<file path="src/rtl/bus_slave_mem.sv">
// Word-addressed bus slave: 2^ADDR_W x 32 register file behind the cs_n/as_n/rw/rdy_n handshake.
// Latency: s_rdy_n low for one cycle, WAIT_CYCLES+1 cycles after the accept cycle; outputs registered.
// Backpressure: one access at a time; strobes are ignored outside IDLE; cs_n high in WAIT aborts.
// Optional: define BUS_SLAVE_MEM_ID_REG_EN to make index 0 a read-only ID register.
module bus_slave_mem #(
    parameter int          ADDR_W      = 6,
    parameter int          WAIT_CYCLES = 2,
    parameter logic [31:0] ID_VALUE    = 32'h415A_5052
) (
    input  logic        clk,
    input  logic        reset,
    input  logic        s_cs_n,
    input  logic        s_as_n,
    input  logic        s_rw,
    input  logic [29:0] s_addr,
    input  logic [31:0] s_wr_data,
    output logic [31:0] s_rd_data,
    output logic        s_rdy_n
);

    localparam logic [1:0] ST_IDLE  = 2'd0;
    localparam logic [1:0] ST_WAIT  = 2'd1;
    localparam logic [1:0] ST_READY = 2'd2;

    logic [1:0]        state;
    logic [3:0]        wait_cnt;
    logic [ADDR_W-1:0] idx_q;
    logic              rw_q;
    logic [31:0]       wr_data_q;

    logic [31:0]       mem [0:(1<<ADDR_W)-1];

    logic              accept;
    logic              to_ready;
    logic [ADDR_W-1:0] rd_idx;
    logic              rd_dir;
    logic [31:0]       rd_word;
    logic              wr_blocked;
    logic              unused_addr_hi;

    // Upper address bits are don't-care: the array aliases across them.
    assign unused_addr_hi = ^s_addr[29:ADDR_W];

    assign accept   = (state == ST_IDLE) && !s_cs_n && !s_as_n;
    // Cycle in which the FSM moves into READY; drives the registered outputs.
    assign to_ready = (accept && (WAIT_CYCLES == 0)) ||
                      ((state == ST_WAIT) && !s_cs_n && (wait_cnt == 4'd0));

    // With zero wait states READY follows accept directly, so the read
    // must use the inputs being latched on that same edge.
    assign rd_idx = (state == ST_IDLE) ? s_addr[ADDR_W-1:0] : idx_q;
    assign rd_dir = (state == ST_IDLE) ? s_rw : rw_q;

`ifdef BUS_SLAVE_MEM_ID_REG_EN
    assign wr_blocked = (idx_q == '0);
`else
    assign wr_blocked = 1'b0;
`endif

    // Read mux: storage word, overridden by the ID constant at index 0 when enabled.
    always_comb begin
        rd_word = mem[rd_idx];
`ifdef BUS_SLAVE_MEM_ID_REG_EN
        if (rd_idx == '0) begin
            rd_word = ID_VALUE;
        end
`endif
    end

    // Access FSM: accept and latch in IDLE, count wait states, single READY cycle.
    always_ff @(posedge clk) begin
        if (reset) begin
            state     <= ST_IDLE;
            wait_cnt  <= 4'd0;
            idx_q     <= '0;
            rw_q      <= 1'b1;
            wr_data_q <= 32'd0;
        end else begin
            case (state)
                ST_IDLE: begin
                    if (accept) begin
                        idx_q     <= s_addr[ADDR_W-1:0];
                        rw_q      <= s_rw;
                        wr_data_q <= s_wr_data;
                        if (WAIT_CYCLES == 0) begin
                            state <= ST_READY;
                        end else begin
                            wait_cnt <= 4'(WAIT_CYCLES - 1);
                            state    <= ST_WAIT;
                        end
                    end
                end
                ST_WAIT: begin
                    if (s_cs_n) begin
                        state    <= ST_IDLE;
                        wait_cnt <= 4'd0;
                    end else if (wait_cnt == 4'd0) begin
                        state <= ST_READY;
                    end else begin
                        wait_cnt <= wait_cnt - 4'd1;
                    end
                end
                ST_READY: begin
                    state <= ST_IDLE;
                end
                default: begin
                    state <= ST_IDLE;
                end
            endcase
        end
    end

    // Registered outputs: rdy_n and read data only during the READY cycle.
    always_ff @(posedge clk) begin
        if (reset) begin
            s_rdy_n   <= 1'b1;
            s_rd_data <= 32'd0;
        end else begin
            s_rdy_n   <= !to_ready;
            s_rd_data <= (to_ready && rd_dir) ? rd_word : 32'd0;
        end
    end

    // Write commits on the edge that ends READY; reset drops it.
    always_ff @(posedge clk) begin
        if (!reset && (state == ST_READY) && !rw_q && !wr_blocked) begin
            mem[idx_q] <= wr_data_q;
        end
    end

endmodule

</file>
<file path="config.mk">
export PLATFORM = asap7
export DESIGN_NAME = bus_slave_mem
export DESIGN_NICKNAME = d
export VERILOG_FILES = /design/src/rtl/bus_slave_mem.sv
export SDC_FILE = /design/constraint.sdc
export NUM_CORES = 2
export LEC_CHECK = 0
export CORE_MARGIN = 1
export CORE_UTILIZATION = 35
export CORNER = TC
export DETAILED_ROUTE_END_ITERATION = 10
export DONT_BUFFER_PORTS = 1
export GPL_ROUTABILITY_DRIVEN = 0
export PLACE_DENSITY = 0.6
export REMOVE_ABC_BUFFERS = 1
export SLEW_MARGIN = 25
export SYNTH_ARGS = -nofsm -noshare
export SYNTH_HDL_FRONTEND = slang
export SYNTH_SLANG_ARGS = --single-unit
</file>
<file path="constraint.sdc">
# times in ps, capacitances in fF
create_clock -name clk -period 520 [get_ports clk]
set_input_delay 52 -clock clk [delete_from_list [all_inputs] [get_ports clk]]
set_output_delay 52 -clock clk [all_outputs]
set_load 2 [all_outputs]
</file>
==> metrics <==
Via-to-Cell Ratio 9.73; signal arrival time at the worst endpoint a little over 600 ps; Hold Fails Final Rpt 0; later-pin clock latency in the skew report about 120 ps; failing checks setup timing; max cap viols 0; max-slew violation count 0; Reg area around 620 um^2; grt ovf 0; CTS H-tree depth 3; width of the chip 66.3 um; Area Growth Syn to Fin 4.17%; M3 routed WL between 20 and 25 mm; most frequent cells in the layout AND3x1 (2341), DFFHQNx1 (2092), AOI21x1 (2054); Total GRT Usage between 10% and 20%; I/O pin total 100; first-pass GRT wire length roughly 63 mm; relative slew slack between 10% and 20%; CTS buffer count 112; Seq/Total Area, Yosys 42.8%; Syn. warnings 1; crit path kind reg2reg; fin cells around 11000; Post-Synthesis Cells around 11000; Rows approximately 240; via count of the routed design between 100k and 150k; IO Port Bufs 0; Post-Syn Area 0.00145 mm^2; commonest non-fill, non-tap cell in the layout AND3x1; M2 WL around 16 mm; starting density of the core 35.1%; Post-Syn Area per Cell about 0.13 um^2; count of nets after finishing ~10000; critical path cell sequence NAND2x2 > BUFx6f > NAND2x2 > BUFx6f > BUFx10 > AND3x1 > AO21x1 > OA22x2 > AND3x1 > OR3x1 > NAND3x1; CP required between 600 and 700 ps; Detail Placement HPWL ~28 mm; Worst Hold Class in2reg; Die ar. ~0.0044 mm^2; fill count approximately 18000; Yosys cell types 38; Root Buffer Master BUFx16f; Worst path max stage delay approximately 75 ps; actual slew at the worst max-slew pin 277 ps; DRT iter0 DRCs around 2700; largest net degree at the start of global routing roughly 110; startpoint types register; fraction of registers with async set/reset 0%; Synth Flop Type DFFHQNx1; vias in the first global route between 90000 and 100k; antenna violation net count after detailed routing 0; crit-path max FO just under 90; fraction of layout cells with a size suffix above 1 about a quarter; # DRC 0; final period utilization 103%; skew final 19.3 ps; status complete, but fails checks; synthesized flop and latch total 2126; peak supply drop 5.78 mV; DRT Wirelength ~45 mm; Lkg Pwr about 1600 nW; clk sink count between 2000 and 2500; Setup crit end kind register; P per Cell Area slightly below 7000 mW/mm^2; # diodes 0; Pre-Repair DR Iteration Count 5; Fmax achieved roughly 1.9 GHz; total core area approximately 0.0041 mm^2; worst hold margin around 16 ps; Routed wire per std cell a little over 4 um; CTS tree done; dpl cells ~11000; Finish-stage setup viols 13; CTS clk-pin slew, worst paths around 19 ps; clock period minus worst slack roughly 530 ps; slowest CP cell DFFHQNx2; area of the multi-input gates between 700 and 800 um^2; WL M4 approximately 5.8 mm; Longest Clk Path Bufs 3; PnR worst setup slack -13.4 ps; Die Span Y approximately 66 um
state kept, by name, summed over array words and instances, names as in the netlist:
| name | count |
|---|---|
| wait_cnt | 4 |
| mem | 2048 |
| s_rd_data | 32 |
| s_rdy_n | 1 |
| rw_q | 1 |
| idx_q | 6 |
| wr_data_q | 32 |
| state | 2 |
final cells by class:
cell class	instances	share of cell area, %
clock buffer	186	4.10
inverter	63	0.185
clock inverter	19	0.127
multi-input combinational	7275	48.4
tap	716	1.38
sequential	2126	41.1
timing repair buffer	674	4.69
power breakdown:
| part | internal, W | total, W | switching [W] |
|---|---|---|---|
| Sequential | 0.00485 | 0.00490 | 0.0000515 |
| Combinational | 0.000317 | 0.000948 | 0.000631 |
| Clock | 0.00265 | 0.00442 | 0.00177 |
cells by family after synthesis:
logic type             count (synthesis)  share of synthesized area (%)
flip-flops                          2126                           42.8
buffers and inverters               1366                           6.79
AO/OA/AOI/OAI                       3788                           29.2
AND/OR/NAND/NOR                     3487                           21.2
critical path, delay by kind of cell, from the launching register on:
family                 cells  cell delay, ps
AND/OR/NAND/NOR            6             185
buffers and inverters      3             106
flip-flops                 1              75
AO/OA/AOI/OAI              2              48
through the flow:
stage	cell area [um^2]	util, %	power (W)	setup TNS, ps	worst slack, ps
2_1_floorplan	1350	-	0.00565	-1013490	-4395
3_3_place_gp	1420	34.5	0.00595	-27.8	-9.43
3_5_place_dp	1430	34.5	0.00595	-22.9	-7.26
4_1_cts	1500	36.4	0.0102	0	1.24
5_1_grt	1510	36.5	0.0104	-2.31	-2.31
6_report	1510	36.5	0.0103	-68.1	-13.4
cells in the mapped netlist (2+ instances only):
library cell / count / area share (%)
AND2x2: 843 / 5.1
AND3x1: 2341 / 14
AND4x1: 2 / 0.014
AO21x1: 980 / 5.9
AO221x1: 13 / 0.13
AO22x1: 5 / 0.045
AOI211x1: 9 / 0.11
AOI21x1: 2054 / 17
BUFx2: 1265 / 6.4
BUFx3: 36 / 0.22
BUFx4f: 2 / 0.016
DFFHQNx1: 2126 / 43
INVx1: 61 / 0.18
NAND2x1: 117 / 0.71
NAND2x2: 4 / 0.040
NAND3x1: 18 / 0.20
NOR2x1: 32 / 0.19
OA211x2: 198 / 1.6
OA21x2: 161 / 1.1
OA222x2: 36 / 0.43
OA22x2: 212 / 2.1
OA33x2: 40 / 0.40
OAI21x1: 20 / 0.16
OAI22x1: 54 / 0.54
OR2x2: 35 / 0.21
OR3x1: 53 / 0.32
OR4x1: 8 / 0.056
OR5x1: 32 / 0.26
path summary, 6_finish.rpt:
| kind | start | to | slack (ps) | cells after the start |
|---|---|---|---|---|
| setup / recovery | state[1] | s_rd_data[10] | -13 | 11 |
| hold / removal | s_addr[5] | idx_q[5] | 16 | 4 |
| setup reg to reg | state[1] | s_rd_data[10] | -13 | 11 |
| hold reg to reg | mem[62][28] | mem[62][28] | 52 | 1 |
per-layer routing:
layer | track usage, % | up-vias | part of all wire [%]
M1 | - | 37055 | -
M2 | 27.2 | 61797 | 36
M3 | 24.4 | 8183 | 49
M4 | 3.82 | 565 | 13
M5 | 1.53 | 18 | 1.9
M6 | 0.229 | 6 | 0.21
M7 | 0.0522 | - | 0.055
what timing repair did:
action,4_1_cts,5_1_grt
resized for setup,3,12
pin swaps,3,3
endpoints found under the setup margin,7,23
hold buffers,193,0
hold endpoints to repair,47,0
setup buffers,0,4
Note: power is estimated with default switching activity, not from simulation.
